### src/rtl/sig_triplet_fifo_if.sv
// Handshake bundle between the signal-assign stage, the triplet FIFO and its downstream sink.
// A word moves on a rising edge when valid and ready are both 1; valid never waits on ready.
interface sig_triplet_fifo_if;
  logic       in_valid;
  logic       in_ready;
  logic [2:0] in_data;
  logic       out_valid;
  logic       out_ready;
  logic [2:0] out_data;

  modport master (
    output in_valid, in_data, out_ready,
    input  in_ready, out_valid, out_data
  );

  modport slave (
    input  in_valid, in_data, out_ready,
    output in_ready, out_valid, out_data
  );
endinterface

### src/rtl/sig_triplet_fifo.sv
// First-word-fall-through FIFO for packed {x,y,z} words, with occupancy count and a
// sticky overflow flag that records any word offered while full.
module sig_triplet_fifo #(
  parameter  int DEPTH = 4,
  localparam int CW    = $clog2(DEPTH + 1)
) (
  input  logic                 clk,
  input  logic                 rst_n,
  input  logic                 clear,
  sig_triplet_fifo_if.slave    bus,
  output logic [CW-1:0]        count,
  output logic                 overflow
);

  localparam int              PW   = (DEPTH > 1) ? $clog2(DEPTH) : 1;
  localparam logic [PW-1:0]   LAST = PW'(DEPTH - 1);
  localparam logic [CW-1:0]   FULL = CW'(DEPTH);

  logic [2:0]    mem [DEPTH];
  logic [PW-1:0] wr_ptr;
  logic [PW-1:0] rd_ptr;
  logic          push;
  logic          pop;

  // Both ready and valid come from count alone, so neither side sees the other combinationally.
  assign bus.in_ready  = (count != FULL);
  assign bus.out_valid = (count != '0);
  assign bus.out_data  = mem[rd_ptr];

  assign push = bus.in_valid  & bus.in_ready;
  assign pop  = bus.out_valid & bus.out_ready;

  always_ff @(posedge clk or negedge rst_n) begin
    if (!rst_n) begin
      wr_ptr   <= '0;
      rd_ptr   <= '0;
      count    <= '0;
      overflow <= 1'b0;
      for (int i = 0; i < DEPTH; i++) begin
        mem[i] <= 3'b000;
      end
    end else if (clear) begin
      wr_ptr   <= '0;
      rd_ptr   <= '0;
      count    <= '0;
      overflow <= 1'b0;
    end else begin
      if (push) begin
        mem[wr_ptr] <= bus.in_data;
        wr_ptr      <= (wr_ptr == LAST) ? '0 : wr_ptr + 1'b1;
      end
      if (pop) begin
        rd_ptr <= (rd_ptr == LAST) ? '0 : rd_ptr + 1'b1;
      end
      if (push && !pop) begin
        count <= count + 1'b1;
      end else if (pop && !push) begin
        count <= count - 1'b1;
      end
      if (bus.in_valid && !bus.in_ready) begin
        overflow <= 1'b1;
      end
    end
  end

  // Occupancy must stay within 0..DEPTH.
  always_ff @(posedge clk) begin
    if (rst_n) begin
      assert (count <= FULL);
      assert (!(push && !pop && count == FULL));
      assert (!(pop && !push && count == '0));
    end
  end

endmodule
### src/flat_wrapper.sv
// flat-port wrapper written by rule: the top's interface ports become plain ports
module sig_triplet_fifo_flat 
#(
  parameter  int DEPTH = 4,
  localparam int CW    = $clog2(DEPTH + 1)
)
  (clk, rst_n, clear, count, overflow, bus_in_valid, bus_in_data, bus_out_ready, bus_in_ready, bus_out_valid, bus_out_data);
  sig_triplet_fifo_if bus_i ();
  input  logic clk;
  input  logic rst_n;
  input  logic clear;
  output logic [CW-1:0] count;
  output logic overflow;
  input wire logic [$bits(bus_i.in_valid)-1:0] bus_in_valid;
  input wire logic [$bits(bus_i.in_data)-1:0] bus_in_data;
  input wire logic [$bits(bus_i.out_ready)-1:0] bus_out_ready;
  output wire logic [$bits(bus_i.in_ready)-1:0] bus_in_ready;
  output wire logic [$bits(bus_i.out_valid)-1:0] bus_out_valid;
  output wire logic [$bits(bus_i.out_data)-1:0] bus_out_data;
  assign bus_i.in_valid = bus_in_valid;
  assign bus_i.in_data = bus_in_data;
  assign bus_i.out_ready = bus_out_ready;
  assign bus_in_ready = bus_i.in_ready;
  assign bus_out_valid = bus_i.out_valid;
  assign bus_out_data = bus_i.out_data;
  sig_triplet_fifo #(.DEPTH(DEPTH)) u_core (.clk(clk), .rst_n(rst_n), .clear(clear), .bus(bus_i), .count(count), .overflow(overflow));
endmodule
### config.mk
export PLATFORM = asap7
export DESIGN_NAME = sig_triplet_fifo_flat
export DESIGN_NICKNAME = d
export VERILOG_FILES = /design/src/rtl/sig_triplet_fifo_if.sv /design/src/rtl/sig_triplet_fifo.sv /design/src/flat_wrapper.sv
export SDC_FILE = /design/constraint.sdc
export NUM_CORES = 1
export LEC_CHECK = 0
export ABC_AREA = 1
export BUFFER_PORTS_ARGS = -buffer_cell BUFx2_ASAP7_75t_R
export CAP_MARGIN = 15
export CORE_MARGIN = 2.5
export CORE_UTILIZATION = 35
export CORNER = BC
export DETAILED_ROUTE_END_ITERATION = 16
export PLACE_DENSITY = 0.57
export SETUP_SLACK_MARGIN = 2.0
export SLEW_MARGIN = 10
export SYNTH_ARGS = -nofsm -noshare
export SYNTH_HDL_FRONTEND = slang
export SYNTH_SLANG_ARGS = --single-unit
### constraint.sdc
# times in ps, capacitances in fF
create_clock -name clk -period 245 [get_ports clk]
set_clock_uncertainty 20 [all_clocks]
set_input_delay 36.75 -clock clk [delete_from_list [all_inputs] [get_ports clk]]
set_output_delay 36.75 -clock clk [all_outputs]
set_load 5 [all_outputs]
; Word-level counts from Yosys, hierarchy flattened
; Cells that the tools add are included.
[word_totals]
ff_bits = 20
inputBits = 8
word_cells = 53
[classes]
n_reduce_logical = 13
addsub = 4
n_lt_le_gt_ge = 3
n_eq_ne = 3
bitwise_logic = 5
mux = 17
[op_table]
columns = op, n
row1 = 3-bit 2-to-1 mux, 6
row2 = 12-bit bitwise mux, 1
row3 = 2-bit 2-to-1 mux, 6
row4 = 3-bit binary-select mux with 2-bit select, 1
row5 = 3-bit demux with 2-bit select, 1
row6 = "3-bit greater-or-equal comparator, second input constant", 2
row7 = 2-bit NOT with 3-bit output, 2
row8 = 2-bit nonzero test, 3
row9 = 3-bit nonzero test, 2
row10 = "2-bit by 1-bit adder with 2-bit output, second input constant", 2
row11 = "2-bit equality test, second input constant", 2
row12 = 1-bit logical AND, 4
row13 = "3-bit by 1-bit adder with 3-bit output, second input constant", 1
row14 = 1-bit zero test, 3
row15 = "3-bit by 1-bit less-than comparator with 1-bit output, second input constant", 1
row16 = "3-bit != test, second input constant", 1
row17 = "3-bit by 1-bit subtractor with 3-bit output, second input constant", 1
row18 = 1-bit AND, 2
row19 = 1-bit 2-to-1 mux, 2
row20 = 2-bit AND reduction, 1
row21 = 1-bit NOT, 1

; Longest topological paths before layout
; Gate-level depths: netlist of run 1.
[logic_depth]
ltp_word = 7
ltp_mapped = 8
ltp_nobuf = 7

; Worst setup path after synthesis of run 1
; Ideal clock, no wire load.
[synth_timing]
kind = register to register
start = register u_core.count[1]
end = register u_core.count[2]
setup_slack_ps = 48.9
arrival_ps = 161.1
setup_ps = 15.0
t_required_ps = 210.0
stages_incl_launch_ff = 8
path_buffers = 0
cell_sequence = DFFASRHQNx1 -> NAND2x2 -> OAI21x1 -> NAND2x2 -> OAI21x1 -> NAND2x2 -> OAI21x1 -> NOR2x2
[synth_via]
elab_chain_len = 6
[synth_lines]
columns = element, line
row1 = "start, declared", sig_triplet_fifo.sv:11  ; output logic [CW-1:0] count,
row2 = "start signal, assigned", sig_triplet_fifo.sv:56  ; count <= count + 1'b1;
row3 = "start signal, assigned", sig_triplet_fifo.sv:58  ; count <= count - 1'b1;
row4 = "parallel branches: the longest is 6 deep, another holds 3-bit by 1-bit subtractor with 3-bit output", n/a
; Parallel ways; which one is timed is not known. The select of a mux whose other input is x is not followed.
; A chain may end at the register's enable or synchronous reset.

; Final worst setup path of run 1
[layout_timing]
start = register u_core.rd_ptr[1]
end = output port bus_out_data[0]
[layout_via]
elab_chain_len = 4
[layout_lines]
columns = element, line
row1 = "start, declared", sig_triplet_fifo.sv:21  ; logic [PW-1:0] rd_ptr;
row2 = "start signal, assigned", sig_triplet_fifo.sv:53  ; rd_ptr <= (rd_ptr == LAST) ? '0 : rd_ptr + 1'b1;
row3 = 2-bit NOT with 3-bit output (not written as such), sig_triplet_fifo.sv:28  ; assign bus.out_data = mem[rd_ptr];
row4 = 3-bit binary-select mux with 2-bit select, sig_triplet_fifo.sv:28
row5 = 3-bit 2-to-1 mux (not written as such) (2 in a row), sig_triplet_fifo.sv:28
row6 = "end, declared", flat_wrapper.sv:19  ; output wire logic [$bits(bus_i.out_data)-1:0] bus_out_data;
; Every way passes these cells. The select of a mux whose other input is x is not followed.

==> results of run 1 <==
[layer usage]
metal  wire (µm)  vias up  track usage (%)
M6             0        0                0
M4            10       18            0.859
M1             -      446                -
M2           122      618             5.98
M7             0        -                0
M5            16        0             1.29
M3           160       32             5.94
[kinds of logic (layout without fill, tap and decap cells)]
family                 after synthesis  in the layout  share of synthesized area (%)
AOI/OAI and AO/OA                   40             40                           23.8
buffers and inverters               16             38                           6.47
DFF                                 20             20                           44.8
other                                1             20                          0.259
and+or+nand+nor                     40             40                           24.7
[synth_stat cells, types with 3 or more instances]
cell	instances
DFFASRHQNx1	20
AO21x1	19
NOR2x1	17
INVx1	11
NAND2x1	8
OAI21x1	8
AO21x2	6
OA21x2	4
AND3x1	3
BUFx6f	3
NAND2x2	3
[area by class of cell]
cell class,count,area (µm²)
Inverter,12,0.583
Tie cell,20,0.875
Sequential cell,20,7.58
Clock buffer,3,0.219
Tap cell,50,1.46
Fill cell,256,26.1
Multi-Input combinational cell,80,8.19
Timing Repair Buffer,23,1.69
[power groups by stage]
stage               Sequential, W  Combinational [W]  Clock (W)
floorplan                0.000231           0.000314          0
global placement         0.000245           0.000358          0
detailed placement       0.000245           0.000359          0
CTS                      0.000242           0.000363  0.0000542
global route             0.000245           0.000378  0.0000572
finish                   0.000241           0.000358  0.0000526
[worst max-delay path: cells and delay by family, from the launching register on]
| kind | cells | cell delay (ps) |
|---|---|---|
| DFF | 1 | 55 |
| AOI/OAI and AO/OA | 2 | 36 |
| buffers and inverters | 2 | 38 |
| and+or+nand+nor | 1 | 9 |
[what timing repair did]
item | CTS | global route
hold endpoints to repair | 32 | 0
hold buffers | 6 | 0
gates resized for setup | 0 | 0
[worst paths after layout]
| kind | startpoint | slack [ps] | endpoint | cells past startpoint |
|---|---|---|---|---|
| min in group asynchronous | rst_n | 9 | u_core.mem[2] | 3 |
| min | clear | 4 | u_core.count[0] | 3 |
| max in group asynchronous | rst_n | 156 | u_core.mem[11] | 4 |
| min reg2reg | u_core.overflow | 29 | u_core.overflow | 2 |
| max reg2reg | u_core.count[2] | 31 | u_core.count[2] | 6 |
| max | u_core.rd_ptr[1] | 16 | bus_out_data[0] | 5 |
[sequential cells by signal, indices dropped and copies added (netlist names)]
name	count
u_core.wr_ptr	2
u_core.rd_ptr	2
u_core.mem	12
u_core.overflow	1
u_core.count	3
[per-stage QoR]
step | instances | util (%) | worst slack, ps
CTS | 208 | 44.2 | 12.8
finish | 208 | 44.2 | 16.3
floorplan | 136 | - | 48.9
detailed placement | 199 | 42.8 | 32.9
global placement | 199 | 42.8 | 35.9
global route | 208 | 44.2 | 6.12
==> impl_metrics.py, run 1 <==
metrics = {
    "status": {
        "status": "finished, final reports clean",
    },
    "route": {
        "ant_nets": 0,
        "drtIter0Drc": 13,
        "via_per_inst": 5.36,
        "route.detailed.drc": 0,
        "wl_per_cell_um": 1.50,
        "num_vias": 1114,
        "finalWirelength_um": 311,
        "first_pass_iters": 3,
    },
    "die": {
        "ios": 17,
        "coreArea_um2": 46.7,
        "fp.dieW_um": 12.0,
        "initial_core_util_pct": 36.3,
        "die-area_um2": 143,
        "die_h_um": 12.0,
        "num_rows": 25,
    },
    "power_and_ir_drop": {
        "irDropWorstVdd_mv": 3.48,
        "p_seq_share_pct": 37.0,
        "pwr-share-comb_pct": 54.9,
        "power_w": 0.000652,
        "power.internal_w": 0.000362,
        "powerDensity_nw_per_um2": 31600,
        "power.leakage_nw": 9.32,
        "p_sw_w": 0.000290,
        "p_sw_share_pct": 44.5,
        "p_clk_share_pct": 8.1,
    },
    "yosys": {
        "avgSynthCellArea_um2": 0.145,
        "ys_seq_elements": 20,
        "async_flop_share_pct": 100,
        "yosys.area.top_type": "DFFASRHQNx1",
        "yosysTopAreaCellShare_pct": 44.8,
        "ys.warnings.count": 1,
        "netlist_area_um2": 16.9,
        "yosysUniqueCellTypes": 23,
        "yosysSeqAreaShare_pct": 44.8,
        "synth_cells": 117,
        "synth_area_leaders": "DFFASRHQNx1 (45%), AO21x1 (9.8%), NOR2x1 (8.8%)",
        "synth-main-ff-cell": "DFFASRHQNx1",
    },
    "cts": {
        "clock_latency_ps": 33,
        "clk_pin_slew_ps": 23,
        "cts_sinks": 20,
        "postCtsSetupBuffers": 0,
        "clock_path_buffers": 2,
        "cts-root-buf": "BUFx2",
        "h-tree-depth": 1,
        "cts_tree": "done",
        "cts_buffers": 3,
    },
    "critical_path": {
        "cp_cell_sequence": "INVx1 -> AO21x1 -> AO21x1 -> NAND2x1 -> BUFx2",
        "critPathMaxFanout": 5,
        "worst_path_max_delay_cell": "DFFASRHQNx1",
        "cp.required_ps": 188,
        "cp-start-kind": "register",
        "crit_arrival_ps": 172,
        "crit_top_cell": "AO21x1",
        "end_kind": "output pin",
        "slowest_delay_ps": 55,
        "crit_type": "reg -> out",
    },
    "place": {
        "hpwl_um": 248,
        "placed_area_um2": 19.9,
        "portBuffers": 16,
        "gp_congestion": 0.504,
    },
    "timing": {
        "max_freq_mhz": 4370,
        "tns_ps": 0,
        "tightest_slew_ps": 71.3,
        "grt_setup_unrepaired": "no",
        "fin_crit_sh_pct": 93.3,
        "drv_slew": 0,
        "slew_headroom_pct": 77.7,
        "setup_viol_count_final": 0,
        "fin_hold_ws_ps": 4.27,
        "fin_crit_ps": 229,
        "hold_violations": 0,
    },
    "global_routing": {
        "grt_pass1_vias": 1121,
        "globalRouteOverflowTotal": 0,
        "grt_pass1_wl_um": 529,
        "grt_max_degree": 18,
        "grt_use_total_pct": 2.90,
    },
    "job": {
        "maxCapViolCount": 0,
    },
    "layout": {
        "design_area_um2": 20.6,
        "n_antenna_cell": 0,
        "mostFrequentLayoutCells": "BUFx2 (25), DFFASRHQNx1 (20), TIEHIx1 (20)",
        "area_growth_pct": 21.8,
        "num-nets-final": 168,
        "drive_gt1_share_pct": 29.1,
        "final_common_cell": "BUFx2",
    },
    "min_path": {
        "min-delay-path-class": "in -> reg",
    },
}
No activity file was read; power rests on OpenSTA's default activity.
==> inputs of run 2 (changes only) <==
- ABC_AREA: 1 -> not set
==> impl_metrics.py, run 2 <==
metrics = {
    "status": {
        "status": "finished, final reports clean",
    },
    "critical_path": {
        "crit_type": "reg -> out",
        "reg2reg_from": "u_core.count[0]",
        "critical_path.n_buffers_inverters": 2,
        "cp-start-kind": "register",
        "end_kind": "output pin",
        "path_delay_family": "flip-flops",
        "cp.required_ps": 188,
        "startpoint": "u_core.rd_ptr[0]",
        "r2r-end": "u_core.wr_ptr[0]",
        "endpoint": "bus_out_data[1]",
        "slowest_delay_ps": 55,
        "r2r_slack_ps": 51,
        "critPathMaxFanout": 5,
        "worst_path_max_delay_cell": "DFFASRHQNx1",
        "r2r_cells": 4,
        "crit_arrival_ps": 173,
        "worst-path-stages": 4,
        "cp_cell_sequence": "INVx1 -> OA211x2 -> AO21x1 -> BUFx2",
    },
    "route": {
        "num_vias": 1187,
        "drtIter0Drc": 43,
        "first_pass_iters": 4,
        "route.detailed.drc": 0,
        "via_per_inst": 5.44,
        "finalWirelength_um": 331,
        "ant_nets": 0,
        "wl_per_cell_um": 1.52,
    },
    "yosys": {
        "avgSynthCellArea_um2": 0.133,
        "synth_area_leaders": "DFFASRHQNx1 (44%), AND3x1 (6.6%), AO21x1 (5.1%)",
        "ys.warnings.count": 1,
        "netlist_area_um2": 17.2,
        "yosys-top-cells-count": "DFFASRHQNx1 (20), INVx1 (20), AND3x1 (13)",
        "ys_seq_elements": 20,
        "yosysUniqueCellTypes": 26,
        "synth-main-ff-cell": "DFFASRHQNx1",
        "yosys.area.top_type": "DFFASRHQNx1",
        "async_flop_share_pct": 100,
        "synth_cells": 129,
        "yosysTopAreaCellShare_pct": 44.2,
        "yosysSeqAreaShare_pct": 44.2,
    },
    "timing": {
        "setup_viol_count_final": 0,
        "tns_ps": 0,
        "fin_crit_ps": 230,
        "tightest_slew_ps": 66.7,
        "hold_violations": 0,
        "slew_headroom_pct": 79.2,
        "grt_setup_unrepaired": "no",
        "drv_slew": 0,
        "fin_crit_sh_pct": 93.9,
        "max_freq_mhz": 4350,
        "fin_hold_ws_ps": 1.37,
    },
    "power_and_ir_drop": {
        "power_w": 0.000378,
        "power.leakage_nw": 9.81,
        "irDropWorstVdd_mv": 2.45,
        "powerDensity_nw_per_um2": 18100,
    },
    "layout": {
        "area_growth_pct": 21.4,
        "design_area_um2": 20.8,
        "num-nets-final": 178,
        "n_antenna_cell": 0,
        "final_common_cell": "BUFx2",
        "drive_gt1_share_pct": 32.7,
        "largest_reg_flops": 12,
        "top_regs": "u_core.mem x12, u_core.count x3",
        "regMostFlops": "u_core.mem",
        "mostFrequentLayoutCells": "BUFx2 (25), INVx1 (20), DFFASRHQNx1 (20), TIEHIx1 (20), AND3x1 (13)",
        "fillers": 263,
    },
    "die": {
        "initial_core_util_pct": 36.8,
        "ios": 17,
        "coreArea_um2": 46.7,
        "fp.dieW_um": 12.0,
        "num_rows": 25,
        "die-area_um2": 144,
        "die_h_um": 12.0,
    },
    "cts": {
        "cts_resized": 0,
        "clock_latency_ps": 34,
        "h-tree-depth": 1,
        "clk_pin_slew_ps": 24,
        "cts-root-buf": "BUFx2",
        "clock_path_buffers": 2,
        "cts_buffers": 3,
        "cts_sinks": 20,
        "cts_tree": "done",
    },
    "place": {
        "hpwl_um": 270,
        "portBuffers": 16,
        "gp_congestion": 0.533,
        "placed_area_um2": 20.0,
    },
    "global_routing": {
        "globalRouteOverflowTotal": 0,
        "grt_pass1_wl_um": 536,
        "grt_max_degree": 19,
        "grt_use_total_pct": 2.83,
        "grt_pass1_vias": 1122,
    },
    "job": {
        "maxCapViolCount": 0,
    },
    "min_path": {
        "whs_path_depth": 2,
        "min-delay-path-class": "in -> reg",
    },
}
-- run 2: stage by stage --
step,setup WS [ps],util [%],instances
final,15.0,44.7,218
after floorplan,56.7,-,148
after global placement,43.0,42.9,208
after CTS,14.3,44.5,217
after detailed placement,39.7,42.9,208
after global routing,7.10,44.7,218
-- run 2: cell families after synthesis --
group | Yosys count | share of synthesized area, %
and+or+nand+nor | 45 | 24.0
AOI/OAI and AO/OA | 31 | 18.5
buffers and inverters | 28 | 9.18
DFF | 20 | 44.2
xor gates and xnor gates | 4 | 3.82
other | 1 | 0.255
-- run 2: worst min path at each step --
stage | from | end | slack [ps]
3_5_place_dp | rst_n | u_core.mem[0] | 27
2_1_floorplan | rst_n | u_core.count[0] | -0.2
5_1_grt | bus_in_data[0] | u_core.mem[0] | 0.1
3_3_place_gp | rst_n | u_core.mem[0] | 27
6_report | bus_in_data[0] | u_core.mem[0] | 1
4_1_cts | bus_in_data[2] | u_core.mem[2] | 0.04
-- run 2: area by class of cell --
type | instances | area (µm²) | area share (%)
timing repair buffer | 23 | 1.75 | 8.40
tie | 20 | 0.875 | 4.20
tap | 50 | 1.46 | 7.00
inverter | 22 | 0.991 | 4.76
multi-input combinational | 80 | 7.96 | 38.2
sequential | 20 | 7.58 | 36.4
clock buffer | 3 | 0.219 | 1.05
-- run 2: timing repair --
| action | CTS | global route |
|---|---|---|
| endpoints found under the setup margin | 3 | 0 |
| endpoints found under the hold margin | 23 | 1 |
| hold buffers | 5 | 1 |
| setup buffers | 1 | 0 |
-- run 2: layer usage --
layer	vias up	wire (µm)	GRT usage (%)
M1	475	-	-
M2	656	144	6.40
M3	49	145	4.97
M4	7	34	1.76
M5	0	7	0.717
M6	0	0	0
M7	-	0	0
-- run 2: report_power, final --
group,internal (W),switching [W]
Combinational,0.0000782,0.0000759
Clock,0.0000168,0.0000362
Sequential,0.000142,0.0000290
Total,0.000237,0.000141
==> inputs of run 3 (changes only) <==
- ABC_AREA: not set -> 1
- CORE_UTILIZATION: 35 -> 57
- PLACE_DENSITY: 0.57 -> 0.82
==> impl_metrics.py, run 3 (synthesized netlist as in run 1, its figures left out) <==
metrics = {
    "place": {
        "portBuffers": 16,
        "gp_congestion": 0.509,
        "hpwl_um": 253,
        "placed_area_um2": 19.6,
        "placedCellCount": 187,
    },
    "die": {
        "die_h_um": 10.4,
        "coreArea_um2": 27.7,
        "ios": 17,
        "die-area_um2": 109,
        "fp.dieW_um": 10.4,
        "num_rows": 19,
        "initial_core_util_pct": 61.1,
    },
    "layout": {
        "top_regs": "u_core.mem x12, u_core.count x3",
        "final_common_cell": "BUFx2",
        "largest_reg_flops": 12,
        "regMostFlops": "u_core.mem",
        "stdcell_count": 196,
        "drive_gt1_share_pct": 29.1,
        "final_core_util_pct": 73.1,
        "design_area_um2": 20.3,
        "mostFrequentLayoutCells": "BUFx2 (24), DFFASRHQNx1 (20), TIEHIx1 (20)",
        "area_growth_pct": 19.7,
        "num-nets-final": 167,
        "n_antenna_cell": 0,
    },
    "timing": {
        "fin_crit_ps": 231,
        "drv_slew": 0,
        "fin_crit_sh_pct": 94.2,
        "setup_viol_count_final": 0,
        "tightest_slew_ps": 70.5,
        "max_freq_mhz": 4330,
        "slew_headroom_pct": 78.0,
        "tns_ps": 0,
        "hold_violations": 0,
        "grt_setup_unrepaired": "no",
    },
    "route": {
        "via_per_inst": 5.74,
        "wl_per_cell_um": 1.59,
        "num_vias": 1126,
        "m3_length_um": 165,
        "drtIter0Drc": 22,
        "first_pass_iters": 2,
        "route.detailed.drc": 0,
        "finalWirelength_um": 312,
        "wl_m2_um": 105,
        "dr_wl_m4_um": 27,
        "ant_nets": 0,
    },
    "critical_path": {
        "crit_type": "reg -> out",
        "slowest_delay_ps": 54,
        "cp.required_ps": 188,
        "r2r_cells": 6,
        "end_kind": "output pin",
        "worst-path-stages": 5,
        "critPathMaxFanout": 5,
        "crit_top_cell": "AO21x1",
        "worst_path_max_delay_cell": "DFFASRHQNx1",
        "r2r_slack_ps": 30,
        "crit_arrival_ps": 174,
        "path_delay_family": "flip-flops",
        "cp-start-kind": "register",
        "critical_path.n_buffers_inverters": 2,
        "cp_cell_sequence": "INVx1 -> AO21x1 -> AO21x1 -> NAND2x1 -> BUFx2",
    },
    "cts": {
        "cts_buffers": 3,
        "cts_resized": 0,
        "cts-root-buf": "BUFx2",
        "cts_hold_buf": 5,
        "clock_latency_ps": 35,
        "clk_pin_slew_ps": 27,
        "h-tree-depth": 1,
        "clock_path_buffers": 2,
        "cts_tree": "done",
        "postCtsSetupBuffers": 0,
        "cts_sinks": 20,
    },
    "power_and_ir_drop": {
        "powerDensity_nw_per_um2": 32700,
        "irDropWorstVdd_mv": 13.9,
        "power.leakage_nw": 9.33,
        "power_w": 0.000662,
    },
    "min_path": {
        "min-delay-path-class": "in -> reg",
        "whs_path_depth": 3,
    },
    "global_routing": {
        "grt_max_degree": 21,
        "grt_pass1_wl_um": 517,
        "grt_pass1_vias": 1127,
        "globalRouteOverflowTotal": 0,
        "grt_use_total_pct": 3.60,
    },
    "status": {
        "status": "finished, final reports clean",
    },
    "job": {
        "maxCapViolCount": 0,
    },
}
[run 3: cell types whose count changed in the layout (fill, tap and decap cells not counted), sizes merged, moves of 3 or more]
cell,previous run,this run
NAND2,7,11
OR3,9,1
NOR2,10,19
OAI21,2,8
XNOR2,3,0
AO21,16,25
AND3,13,5
OA211,5,0
INV,22,13
[run 3: worst paths after layout]
check | startpoint | to
worst max-delay path | u_core.rd_ptr[1] | bus_out_data[0]
worst min-delay path | clear | u_core.count[0]
worst max register to register | u_core.count[2] | u_core.count[2]
worst min register to register | u_core.overflow | u_core.overflow
max in group asynchronous | rst_n | u_core.count[2]
min in group asynchronous | rst_n | u_core.count[0]
[run 3: layout make-up]
type	instances	area [µm²]
Timing Repair Buffer	22	1.62
Inverter	12	0.583
Tap cell	38	1.11
Tie cell	20	0.875
Sequential cell	20	7.58
Fill cell	152	7.45
Multi-Input combinational cell	80	8.19
Clock inverter	1	0.0729
Clock buffer	3	0.219
[run 3: metrics by stage]
stage / setup WS, ps / hold WS [ps]
6_report: 14.1 / 2.60
5_1_grt: 6.36 / 2.73
4_1_cts: 12.7 / 1.90
3_5_place_dp: 32.8 / 26.8
3_3_place_gp: 37.5 / 26.4
2_1_floorplan: 48.9 / -0.153
[run 3: per-layer routing]
| metal | global-route usage, % | vias to the layer above | part of all wire (%) |
|---|---|---|---|
| M7 | 0 | - | 0 |
| M6 | 0 | 0 | 0 |
| M5 | 1.32 | 0 | 4.2 |
| M4 | 1.20 | 17 | 8.7 |
| M3 | 7.70 | 60 | 53 |
| M2 | 7.16 | 604 | 34 |
| M1 | - | 445 | - |
[run 3: tightest hold or removal path, delay by kind of cell]
kind / cells / cell delay, ps
buf+inv: 1 / 15
compound gates: 2 / 20
[run 3: power by group]
group / switching [W] / leakage [nW] / total, W / internal (W)
Sequential: 0.0000564 / 2.29 / 0.000242 / 0.000185
Combinational: 0.000201 / 6.86 / 0.000361 / 0.000159
Clock: 0.0000406 / 0.179 / 0.0000596 / 0.0000190
Total: 0.000298 / 9.33 / 0.000662 / 0.000364
